[src/rtl/pi_loop_filter_if.sv]
// Sample/control bundle between the phase detector, the PI loop filter and the DCO.
// The master drives the error samples; the slave (the filter) returns the control word.
interface pi_loop_filter_if #(
    parameter int CW_WIDTH = 16
);
    logic signed [3:0]   error_in;
    logic                sample_en;
    logic                hold;
    logic [CW_WIDTH-1:0] ctrl_word;
    logic                ctrl_valid;
    logic                ctrl_sat;
    logic                locked;

    modport master (
        output error_in, sample_en, hold,
        input  ctrl_word, ctrl_valid, ctrl_sat, locked
    );

    modport slave (
        input  error_in, sample_en, hold,
        output ctrl_word, ctrl_valid, ctrl_sat, locked
    );
endinterface

[src/rtl/pi_loop_filter.sv]
// Two-stage PI loop filter with lock detector that swaps acquisition/tracking gains.
// Define LF_DITHER_EN to add an LFSR-driven 1-LSB dither term to the control word.
module pi_loop_filter #(
    parameter int CW_WIDTH     = 16,
    parameter int ACC_WIDTH    = 24,
    parameter int FRAC_BITS    = 8,
    parameter int CENTER       = 32768,
    parameter int ACQ_KP_SHIFT = 8,
    parameter int ACQ_KI_SHIFT = 6,
    parameter int KP_SHIFT     = 6,
    parameter int KI_SHIFT     = 2,
    parameter int INT_LIMIT    = 8388607,
    parameter int LOCK_WINDOW  = 256,
    parameter int LOCK_MAXERR  = 8,
    parameter int LOCK_GOOD    = 4
) (
    input  logic            sys_clk,
    input  logic            rst_n,
    pi_loop_filter_if.slave lf
);

    localparam int SW     = CW_WIDTH + 2;
    localparam int WIN_W  = $clog2(LOCK_WINDOW);
    localparam int ERR_W  = $clog2(LOCK_MAXERR + 2);
    localparam int GOOD_W = $clog2(LOCK_GOOD + 1);

    localparam logic signed [ACC_WIDTH:0] INT_HI    = (ACC_WIDTH + 1)'(INT_LIMIT);
    localparam logic signed [ACC_WIDTH:0] INT_LO    = -INT_HI;
    localparam logic signed [SW-1:0]      CW_MAX    = SW'((1 << CW_WIDTH) - 1);
    localparam logic signed [SW-1:0]      CW_CENTER = SW'(CENTER);
    localparam logic [WIN_W-1:0]          WIN_LAST  = WIN_W'(LOCK_WINDOW - 1);
    localparam logic [ERR_W-1:0]          ERR_SAT   = ERR_W'(LOCK_MAXERR + 1);
    localparam logic [ERR_W-1:0]          ERR_MAX   = ERR_W'(LOCK_MAXERR);
    localparam logic [GOOD_W-1:0]         GOOD_TGT  = GOOD_W'(LOCK_GOOD);

    typedef enum logic {
        ST_ACQUIRE = 1'b0,
        ST_TRACK   = 1'b1
    } state_e;

    // Stage 1 state
    logic signed [ACC_WIDTH-1:0] integ_q, integ_d;
    logic signed [SW-1:0]        p_q, p_d;
    logic                        v1_q, v1_d;

    // Stage 2 / output state
    logic [CW_WIDTH-1:0] ctrl_word_q, ctrl_word_d;
    logic                ctrl_valid_q, ctrl_valid_d;
    logic                ctrl_sat_q, ctrl_sat_d;
    logic                locked_q, locked_d;

    // Lock detector state
    state_e              state_q, state_d;
    logic [WIN_W-1:0]    win_cnt_q, win_cnt_d;
    logic [ERR_W-1:0]    err_cnt_q, err_cnt_d;
    logic [GOOD_W-1:0]   good_cnt_q, good_cnt_d;

    logic                        accept;
    logic [3:0]                  kp_sh, ki_sh;
    logic signed [ACC_WIDTH:0]   err_acc, integ_sum;
    logic signed [SW-1:0]        err_sw;
    logic signed [ACC_WIDTH-1:0] integ_int;
    logic signed [SW-1:0]        cw_sum;
    logic signed [SW-1:0]        dith_term;
    logic [ERR_W-1:0]            err_now;

    assign accept = lf.sample_en & ~lf.hold;

    // Gains follow the state in effect on the accept cycle.
    assign kp_sh = (state_q == ST_TRACK) ? 4'(KP_SHIFT) : 4'(ACQ_KP_SHIFT);
    assign ki_sh = (state_q == ST_TRACK) ? 4'(KI_SHIFT) : 4'(ACQ_KI_SHIFT);

    assign err_acc = {{(ACC_WIDTH - 3){lf.error_in[3]}}, lf.error_in};
    assign err_sw  = {{(SW - 4){lf.error_in[3]}}, lf.error_in};

`ifdef LF_DITHER_EN
    logic [15:0] lfsr_q, lfsr_d;
    logic        dither_q, dither_d;

    always_comb begin
        lfsr_d   = lfsr_q;
        dither_d = dither_q;
        if (accept) begin
            dither_d = lfsr_q[0];
            lfsr_d   = {lfsr_q[0] ^ lfsr_q[2] ^ lfsr_q[3] ^ lfsr_q[5], lfsr_q[15:1]};
        end
    end

    always_ff @(posedge sys_clk) begin
        if (!rst_n) begin
            lfsr_q   <= 16'hACE1;
            dither_q <= 1'b0;
        end else begin
            lfsr_q   <= lfsr_d;
            dither_q <= dither_d;
        end
    end

    always_comb begin
        dith_term    = '0;
        dith_term[0] = dither_q;
    end
`else
    assign dith_term = '0;
`endif

    // Stage 1: integrate at one extra bit so the clamp sees the true sum.
    always_comb begin
        // NOTE: every _d gets a default before any branch so no latch is inferred.
        integ_d   = integ_q;
        p_d       = p_q;
        v1_d      = accept;
        integ_sum = (ACC_WIDTH + 1)'(integ_q) + (err_acc <<< ki_sh);
        if (accept) begin
            if (integ_sum > INT_HI) begin
                integ_d = INT_HI[ACC_WIDTH-1:0];
            end else if (integ_sum < INT_LO) begin
                integ_d = INT_LO[ACC_WIDTH-1:0];
            end else begin
                integ_d = integ_sum[ACC_WIDTH-1:0];
            end
            p_d = err_sw <<< kp_sh;
        end
    end

    // Stage 2: combine paths and saturate into the unsigned control range.
    always_comb begin
        ctrl_word_d  = ctrl_word_q;
        ctrl_sat_d   = ctrl_sat_q;
        ctrl_valid_d = v1_q;
        integ_int    = integ_q >>> FRAC_BITS;
        cw_sum       = CW_CENTER + SW'(integ_int) + p_q + dith_term;
        if (v1_q) begin
            if (cw_sum < 0) begin
                ctrl_word_d = '0;
                ctrl_sat_d  = 1'b1;
            end else if (cw_sum > CW_MAX) begin
                ctrl_word_d = '1;
                ctrl_sat_d  = 1'b1;
            end else begin
                ctrl_word_d = cw_sum[CW_WIDTH-1:0];
                ctrl_sat_d  = 1'b0;
            end
        end
    end

    // Lock detector: judge each window of accepted samples by its nonzero-error count.
    always_comb begin
        state_d    = state_q;
        win_cnt_d  = win_cnt_q;
        err_cnt_d  = err_cnt_q;
        good_cnt_d = good_cnt_q;
        err_now    = err_cnt_q;
        if (lf.error_in != 4'sd0 && err_cnt_q != ERR_SAT) begin
            err_now = err_cnt_q + ERR_W'(1);
        end
        if (accept) begin
            if (win_cnt_q == WIN_LAST) begin
                win_cnt_d = '0;
                err_cnt_d = '0;
                if (err_now <= ERR_MAX) begin
                    if (good_cnt_q != GOOD_TGT) begin
                        good_cnt_d = good_cnt_q + GOOD_W'(1);
                    end
                    if (good_cnt_d == GOOD_TGT) begin
                        state_d = ST_TRACK;
                    end
                end else begin
                    good_cnt_d = '0;
                    state_d    = ST_ACQUIRE;
                end
            end else begin
                win_cnt_d = win_cnt_q + WIN_W'(1);
                err_cnt_d = err_now;
            end
        end
        locked_d = (state_d == ST_TRACK);
    end

    always_ff @(posedge sys_clk) begin
        // NOTE: sequential state uses non-blocking assignment so every flop samples pre-edge values.
        if (!rst_n) begin
            integ_q      <= '0;
            p_q          <= '0;
            v1_q         <= 1'b0;
            ctrl_word_q  <= CENTER[CW_WIDTH-1:0];
            ctrl_valid_q <= 1'b0;
            ctrl_sat_q   <= 1'b0;
            locked_q     <= 1'b0;
            state_q      <= ST_ACQUIRE;
            win_cnt_q    <= '0;
            err_cnt_q    <= '0;
            good_cnt_q   <= '0;
        end else begin
            integ_q      <= integ_d;
            p_q          <= p_d;
            v1_q         <= v1_d;
            ctrl_word_q  <= ctrl_word_d;
            ctrl_valid_q <= ctrl_valid_d;
            ctrl_sat_q   <= ctrl_sat_d;
            locked_q     <= locked_d;
            state_q      <= state_d;
            win_cnt_q    <= win_cnt_d;
            err_cnt_q    <= err_cnt_d;
            good_cnt_q   <= good_cnt_d;
        end
    end

    assign lf.ctrl_word  = ctrl_word_q;
    assign lf.ctrl_valid = ctrl_valid_q;
    assign lf.ctrl_sat   = ctrl_sat_q;
    assign lf.locked     = locked_q;

endmodule

[src/flat_wrapper.sv]
// flat-port wrapper written by rule: the top's interface ports become plain ports
module pi_loop_filter_flat 
#(
    parameter int CW_WIDTH     = 16,
    parameter int ACC_WIDTH    = 24,
    parameter int FRAC_BITS    = 8,
    parameter int CENTER       = 32768,
    parameter int ACQ_KP_SHIFT = 8,
    parameter int ACQ_KI_SHIFT = 6,
    parameter int KP_SHIFT     = 6,
    parameter int KI_SHIFT     = 2,
    parameter int INT_LIMIT    = 8388607,
    parameter int LOCK_WINDOW  = 256,
    parameter int LOCK_MAXERR  = 8,
    parameter int LOCK_GOOD    = 4
)
  (sys_clk, rst_n, lf_error_in, lf_sample_en, lf_hold, lf_ctrl_word, lf_ctrl_valid, lf_ctrl_sat, lf_locked);
  pi_loop_filter_if #(.CW_WIDTH(CW_WIDTH)) lf_i ();
  input  logic sys_clk;
  input  logic rst_n;
  input wire logic [$bits(lf_i.error_in)-1:0] lf_error_in;
  input wire logic [$bits(lf_i.sample_en)-1:0] lf_sample_en;
  input wire logic [$bits(lf_i.hold)-1:0] lf_hold;
  output wire logic [$bits(lf_i.ctrl_word)-1:0] lf_ctrl_word;
  output wire logic [$bits(lf_i.ctrl_valid)-1:0] lf_ctrl_valid;
  output wire logic [$bits(lf_i.ctrl_sat)-1:0] lf_ctrl_sat;
  output wire logic [$bits(lf_i.locked)-1:0] lf_locked;
  assign lf_i.error_in = lf_error_in;
  assign lf_i.sample_en = lf_sample_en;
  assign lf_i.hold = lf_hold;
  assign lf_ctrl_word = lf_i.ctrl_word;
  assign lf_ctrl_valid = lf_i.ctrl_valid;
  assign lf_ctrl_sat = lf_i.ctrl_sat;
  assign lf_locked = lf_i.locked;
  pi_loop_filter #(.CW_WIDTH(CW_WIDTH), .ACC_WIDTH(ACC_WIDTH), .FRAC_BITS(FRAC_BITS), .CENTER(CENTER), .ACQ_KP_SHIFT(ACQ_KP_SHIFT), .ACQ_KI_SHIFT(ACQ_KI_SHIFT), .KP_SHIFT(KP_SHIFT), .KI_SHIFT(KI_SHIFT), .INT_LIMIT(INT_LIMIT), .LOCK_WINDOW(LOCK_WINDOW), .LOCK_MAXERR(LOCK_MAXERR), .LOCK_GOOD(LOCK_GOOD)) u_core (.sys_clk(sys_clk), .rst_n(rst_n), .lf(lf_i));
endmodule
[config.mk]
export PLATFORM = ihp-sg13g2
export DESIGN_NAME = pi_loop_filter_flat
export DESIGN_NICKNAME = d
export VERILOG_FILES = /design/src/rtl/pi_loop_filter_if.sv /design/src/rtl/pi_loop_filter.sv /design/src/flat_wrapper.sv
export SDC_FILE = /design/constraint.sdc
export NUM_CORES = 1
export LEC_CHECK = 0
export BUFFER_PORTS_ARGS = -buffer_cell sg13g2_buf_1
export CAP_MARGIN = 20
export CELL_PAD_IN_SITES_DETAIL_PLACEMENT = 0
export CELL_PAD_IN_SITES_GLOBAL_PLACEMENT = 2
export CORE_UTILIZATION = 44
export CTS_BUF_LIST = sg13g2_buf_4
export DETAILED_ROUTE_END_ITERATION = 10
export PLACE_DENSITY = 0.88
export SYNTH_ARGS = -nofsm -noshare
export SYNTH_HDL_FRONTEND = slang
export SYNTH_SLANG_ARGS = --single-unit
export TNS_END_PERCENT = 50
[constraint.sdc]
create_clock -name sys_clk -period 3.5 [get_ports sys_clk]
set_input_delay 0.7 -clock sys_clk [delete_from_list [all_inputs] [get_ports sys_clk]]
set_output_delay 0.7 -clock sys_clk [all_outputs]
set_load 0.02 [all_outputs]
==> results of run 1 <==
## Yosys cell counts (all sizes together), types with 8 or more instances
cell type	instances	area, µm²
nor2	97	729.4
dfrbpq	65	3184
nand2	62	453.6
buf	57	792.9
a21oi	45	408.2
o21ai	45	408.2
nor3	30	293.9
nand3	28	254.0
xnor2	24	348.4
nor4	22	272.2
nor2b	20	192.3
and3	18	228.6
inv	16	94.35
xor2	15	217.7
mux2	14	257.6
nand2b	14	127.0
nand4	13	141.5
a22oi	12	130.2
a21o	11	139.7
or2	11	101.6
nand3b	8	101.6
## layout by cell type (no fill, tap or decap), types with 12 or more instances in the layout
cell      netlist  final
xor2_1         15     15
xnor2_1        24     24
nor2_1         90     90
dfrbpq_1       65     65
a21oi_1        45     45
nand4_1        13     13
inv_1          14     29
nand2b_1       14     14
o21ai_1        45     45
buf_4           7     17
buf_1          25     75
a22oi_1        12     12
nand3_1        28     28
and3_1         18     18
mux2_1         12     12
nand2_1        61     61
tiehi           1     65
nor3_1         27     27
nor2b_1        17     17
nor4_1         19     19
## state kept, by name (all words and copies together) (netlist names)
register and flops:
u_core.lf.locked 1, u_core.lf.ctrl_word 16, u_core.win_cnt_q 8, u_core.integ_q 24
u_core.lf.ctrl_sat 1, u_core.p_q 6, u_core.lf.ctrl_valid 1, u_core.err_cnt_q 4
u_core.ctrl_valid_d 1, u_core.good_cnt_q 3
## worst max path at each step
stage                   startpoint                 end  slack [ps]  depth (start not counted)
global placement    lf_error_in[3]   u_core.integ_q[5]         340                         15
detailed placement  lf_error_in[3]  u_core.integ_q[12]         250                         15
finish              lf_error_in[3]  u_core.integ_q[12]         440                         15
CTS                 lf_error_in[3]  u_core.integ_q[12]         540                         15
floorplan           lf_error_in[2]  u_core.integ_q[18]         990                         15
global route        lf_error_in[3]  u_core.integ_q[12]         230                         15
## kinds of logic (layout without fill, tap and decap cells)
group / Yosys count / count (layout) / synth area share (%)
buffers and inverters: 73 / 126 / 9.577
DFF: 65 / 65 / 34.37
AOI/OAI and AO/OA: 120 / 120 / 12.82
muxes: 14 / 14 / 2.781
and+or+nand+nor: 345 / 345 / 34.26
other: 1 / 65 / 0.07834
xor gates and xnor gates: 39 / 39 / 6.111
## power by group
group / switching (mW) / internal [mW] / total (mW)
Combinational: 0.160 / 0.0927 / 0.253
Sequential: 0.0210 / 1.04 / 1.06
Clock: 0.199 / 0.190 / 0.389
Total: 0.380 / 1.32 / 1.70
## cell type report
type,instances,area [µm²]
Inverter,16,94.35
Timing Repair Buffer,78,571.5
Multi-Input combinational cell,518,5186
Tie cell,65,471.7
Clock buffer,17,246.8
Sequential cell,65,3184
Fill cell,1310,10920
Clock inverter,15,81.65
## per-stage QoR
stage | util, % | cells
final | 47.39 | 774
after global placement | 45.81 | 742
after CTS | 47.39 | 774
after global routing | 47.39 | 774
after detailed placement | 45.81 | 742
after floorplan | - | 721
## per-layer routing
metal,part of all wire [%],global-route usage (%)
Metal5,0.12,0
Metal2,51,20.62
Metal4,2.8,0
Metal3,46,13.65
## tightest hold or removal path, cell delays in order, from the launching register on
cell and delay, ps:
dfrbpq_1 180, nor2_1 60, nor3_1 40
==> summary.md, run 1 <==
| Metric | Value |
|---|---|
| Tcrit/Tclk final | `between 80% and 90%` |
| Share of cells above drive strength 1 | `between 6 and 7%` |
| Placer Congestion | `roughly 0.5` |
| First-pass GRT wire length | `around 32,000 µm` |
| Flip-flop and latch count after synthesis | `65` |
| Failing checks | `fanout limit` |
| Layout overhead on the synthesized area | `6.169%` |
| Ports | `27` |
| Primary FF master, synth | `dfrbpq_1` |
| CP arrival | `3220 ps` |
| CTS Hold Bufs | `0` |
| Setup WS post-layout | `about 440 ps` |
| Worst hold stages | `2` |
| DP Worst Slack | `between 200 and 250 ps` |
| All-layer global routing usage | `8.379%` |
| Core ar. | `20,750 µm²` |
| CP Cell Sequence | `buf_1 -> buf_1 -> buf_2 -> buf_2 -> nand2b_1 -> nor4_1 -> nand2_1 -> nor4_1 -> and3_1 -> o21ai_1 -> nor4_2 -> nand4_1 -> o21ai_1 -> buf_1 -> nor4_1` |
| Metal4 Wirelength | `563 µm` |
| Drt pass-1 iters | `4` |
| Pin count of the biggest net entering global routing | `17` |
| PD cells | `roughly 170 nW/µm²` |
| Slew HR | `80.60%` |
| Worst skew pair latency | `290 ps` |
| Critical Path End Type | `flip-flop` |
| GR Overflow Total | `0` |
| Root buf cell | `buf_4` |
| # Taps | `0` |
| PostCTS Resize Cnt | `0` |
| Leakage | `702.2 nW` |
| Hold Fails Final Rpt | `0` |
| Worst clock skew | `roughly 16 ps` |
| Setup violations, final | `0` |
| Max Slew Vio Count | `0` |
| Routed wl Metal3 | `between 9000 and 10,000 µm` |
| Die Height | `about 180 µm` |
| Worst ir drop on vdd | `1.722 mV` |
| Sequential fraction of the synthesis area | `34.37%` |
| Cells after Synth | `between 600 and 700` |
| Initial antenna violation count | `0` |
| Tmin final | `3057 ps` |
| CP required | `3660 ps` |
| Worst min path class | `reg2reg` |
| Post-CTS Setup Bufs | `0` |
| Final wirelength | `a little under 20,000 µm` |
| PortBufs | `26` |
| Mapped Avg Cell Area | `14.10 µm²` |
| WHS | `312.0 ps` |
| Via count | `4,705` |
| R2r worst-path depth | `11` |
| WP buf/inv | `5` |
| R2R Path End | `u_core.integ_q[12]` |
| Delay-heaviest family, CP | `simple AND/OR/NAND/NOR gates` |
| Worst reg-to-reg setup slack | `690 ps` |
| Wire length on Metal2 | `10,200 µm` |
| Clock Sinks | `65` |
| Hold endpoint | `u_core.lf.ctrl_word[3]` |
| Row count | `38` |
| Startpoint types | `input pin` |
| Via density per instance | `6.079` |
| Max cap viols | `0` |
| Full die area | `32,440 µm²` |
| Worst hold start | `u_core.lf.ctrl_word[3]` |
| Worst path max stage delay | `290 ps` |
| Synth warnings | `1` |
| H-tree levels | `4` |
| WL/cell | `25.60 µm` |
| Total power draw | `1.699 mW` |
| Placed Area | `9507 µm²` |
| Initial core utilization | `44.64%` |
| HPWL Detailed | `16,010 µm` |
| CP Class | `in2reg` |
| Crit-path max FO | `8` |
| Drt drc | `0` |
| Max-fanout violation count | `1` |
| Final instance area | `9836 µm²` |
| Slowest CP cell | `nor4_1` |
| CTS Buf Count | `17` |
| Die W | `180.1 µm` |
| CTS tree | `done` |
| F_max | `0.3271 GHz` |
| Status | `finished with violations` |
| CTS Buffer Depth | `2` |
| Nets@finish | `769` |
| Worst-margin pin slew | `486.4 ps` |
| Synthesized area | `9264 µm²` |
| Antenna-violating nets left | `0` |
| Antenna Cells | `0` |
| Count of cell types in the netlist | `43` |
| Starting DRT DRC Count | `approximately 290` |
| R2R Path Start | `u_core.lf.locked` |
| Unrepaired setup endpoints after global routing | `false` |
| Vias in the first global route | `4,847` |
| Setup_tns | `0 ps` |
| Clock-pin transition on the worst setup and hold timing paths | `40 ps` |
Power figures use the tool's default switching activity.
==> inputs of run 2 (changes only) <==
RECOVER_POWER = 100   (was not set)
==> run 2 against run 1 <==
Effect of this change:
- the flow still finishes with violations (fanout limit)
- global-route usage did not move
- final area fell by 0.37%
- sequential share of layout area grew 0.12 points
- largest power group unchanged
- largest cell class unchanged
==> summary.md, run 2 (synthesis gave the netlist of run 1 again) <==
| Metric | Value |
|---|---|
| First-pass GRT wire length | `approximately 32,000 µm` |
| Worst setup path end | `u_core.integ_q[12]` |
| Critical Path Start | `lf_error_in[3]` |
| Status | `finished with violations` |
| Setup violations, final | `0` |
| Critical Path End Type | `flip-flop` |
| Tmin final | `3073 ps` |
| Failing checks | `fanout limit` |
| Placed insts | `742` |
| Slowest CP cell | `nor4_1` |
| Ports | `27` |
| Initial core utilization | `44.64%` |
| Placer Congestion | `0.5114` |
| Share of cells above drive strength 1 | `between 5 and 6%` |
| Nets@finish | `769` |
| CP Cell Sequence | `buf_1 -> buf_1 -> buf_1 -> buf_2 -> nand2b_1 -> nor4_1 -> nand2_1 -> nor4_1 -> and3_1 -> o21ai_1 -> nor4_2 -> nand4_1 -> o21ai_1 -> buf_1 -> nor4_1` |
| PD cells | `173.1 nW/µm²` |
| H-tree levels | `4` |
| # Taps | `0` |
| Full die area | `~32,000 µm²` |
| PostCTS Resize Cnt | `0` |
| PortBufs | `26` |
| Root buf cell | `buf_4` |
| HPWL Detailed | `16,010 µm` |
| Drt pass-1 iters | `4` |
| Most numerous cell on the critical path | `buf_1` |
| F_max | `0.3254 GHz` |
| Most flops, register | `u_core.integ_q` |
| Core ar. | `20,750 µm²` |
| Pin count of the biggest net entering global routing | `17` |
| CP required | `~3700 ps` |
| Metal4 Wirelength | `620 µm` |
| Post-CTS Setup Bufs | `0` |
| CP Class | `in2reg` |
| Setup_tns | `0 ps` |
| Clock Sinks | `65` |
| R2R Path Start | `u_core.lf.locked` |
| Initial antenna violation count | `0` |
| CTS Buffer Depth | `2` |
| CTS tree | `done` |
| All-layer global routing usage | `8.379%` |
| CP arrival | `3230 ps` |
| Worst ir drop on vdd | `1.727 mV` |
| WP buf/inv | `5` |
| Slew HR | `around 81%` |
| Max Slew Vio Count | `0` |
| Hold Fails Final Rpt | `0` |
| Wire length on Metal2 | `10,120 µm` |
| Worst skew pair latency | `290 ps` |
| WL/cell | `25.62 µm` |
| Drt drc | `0` |
| Delay-heaviest family, CP | `simple AND/OR/NAND/NOR gates` |
| Row count | `38` |
| Setup WS post-layout | `427.3 ps` |
| Layout overhead on the synthesized area | `5.777%` |
| R2R Path End | `u_core.integ_q[12]` |
| Commonest non-fill, non-tap cell in the layout | `nor2_1` |
| Unrepaired setup endpoints after global routing | `false` |
| Startpoint types | `input pin` |
| Worst min path class | `reg2reg` |
| GR Overflow Total | `0` |
| Max-fanout violation count | `1` |
| Starting DRT DRC Count | `250` |
| Max cap viols | `0` |
| Worst reg-to-reg setup slack | `710 ps` |
| Final instance area | `9800 µm²` |
| Final wirelength | `19,830 µm` |
| Tcrit/Tclk final | `between 80 and 90%` |
| CTS Buf Count | `17` |
| Vias in the first global route | `4,847` |
| Via count | `4,707` |
| Die W | `~180 µm` |
| Antenna-violating nets left | `0` |
| Worst-margin pin slew | `between 400 and 500 ps` |
| Routed wl Metal3 | `9065 µm` |
| Fill cell total of the finished layout | `1,316` |
| Crit-path max FO | `8` |
| Crit path depth | `15` |
| R2r worst-path depth | `11` |
| Via density per instance | `6.081` |
| Die Height | `180.1 µm` |
| Placed Area | `9507 µm²` |
| Antenna Cells | `0` |
| Worst path max stage delay | `290 ps` |
| CTS Hold Bufs | `0` |
| Most frequent cells in the layout | `94 x nor2_1, 76 x buf_1, 65 x dfrbpq_1, 65 x tiehi, 61 x nand2_1` |
| DP Worst Slack | `247.6 ps` |
| Worst clock skew | `15.70 ps` |
| Leakage | `703.0 nW` |
| Clock-pin transition on the worst setup and hold timing paths | `40 ps` |
| Final std cells w/o fill | `just under 800` |
| Max reg flops | `24` |
run 2: cell type report:
cell class	instances	area [µm²]	area share, %
multi-input cells	518	5157	52.62
flip-flops and latches	65	3184	32.49
repair buffers	78	569.7	5.814
tie cells	65	471.7	4.814
inverters	16	88.91	0.9072
clock inverters	15	81.65	0.8332
clock buffers	17	246.8	2.518
run 2: power by group:
group / internal [mW] / total [mW] / switching [mW]
Sequential: 1.04 / 1.06 / 0.0209
Clock: 0.190 / 0.389 / 0.199
Combinational: 0.0921 / 0.251 / 0.158
Total: 1.32 / 1.70 / 0.378
run 2: per-stage QoR:
step | power [mW] | hold WS, ps | util (%)
floorplan | 1.268 | 282.9 | -
global placement | 1.316 | 290.5 | 45.81
detailed placement | 1.317 | 298.7 | 45.81
CTS | 1.707 | 315.4 | 47.39
global route | 1.774 | 331.4 | 47.22
finish | 1.697 | 312.0 | 47.22
run 2: tightest hold or removal path: stages (launching register included):
cell      delay, ps
dfrbpq_1        180
nor2_1           60
nor3_1           40
run 2: worst min path at each step:
| stage | start | endpoint | slack [ps] | depth (start not counted) |
|---|---|---|---|---|
| finish | u_core.lf.ctrl_word[3] | u_core.lf.ctrl_word[3] | 310 | 2 |
| global route | u_core.lf.ctrl_word[3] | u_core.lf.ctrl_word[3] | 330 | 2 |
| CTS | u_core.lf.ctrl_word[11] | u_core.lf.ctrl_word[11] | 320 | 2 |
| detailed placement | u_core.lf.ctrl_word[11] | u_core.lf.ctrl_word[11] | 300 | 2 |
| global placement | u_core.lf.ctrl_word[11] | u_core.lf.ctrl_word[11] | 290 | 2 |
| floorplan | u_core.integ_q[1] | u_core.integ_q[1] | 280 | 2 |
run 2: per-layer routing:
metal	up-vias	GRT usage, %	part of all wire, %
Metal1	2465	-	-
Metal2	2131	20.62	51
Metal3	109	13.65	46
Metal4	2	0	3.1
Metal5	-	0	0.086
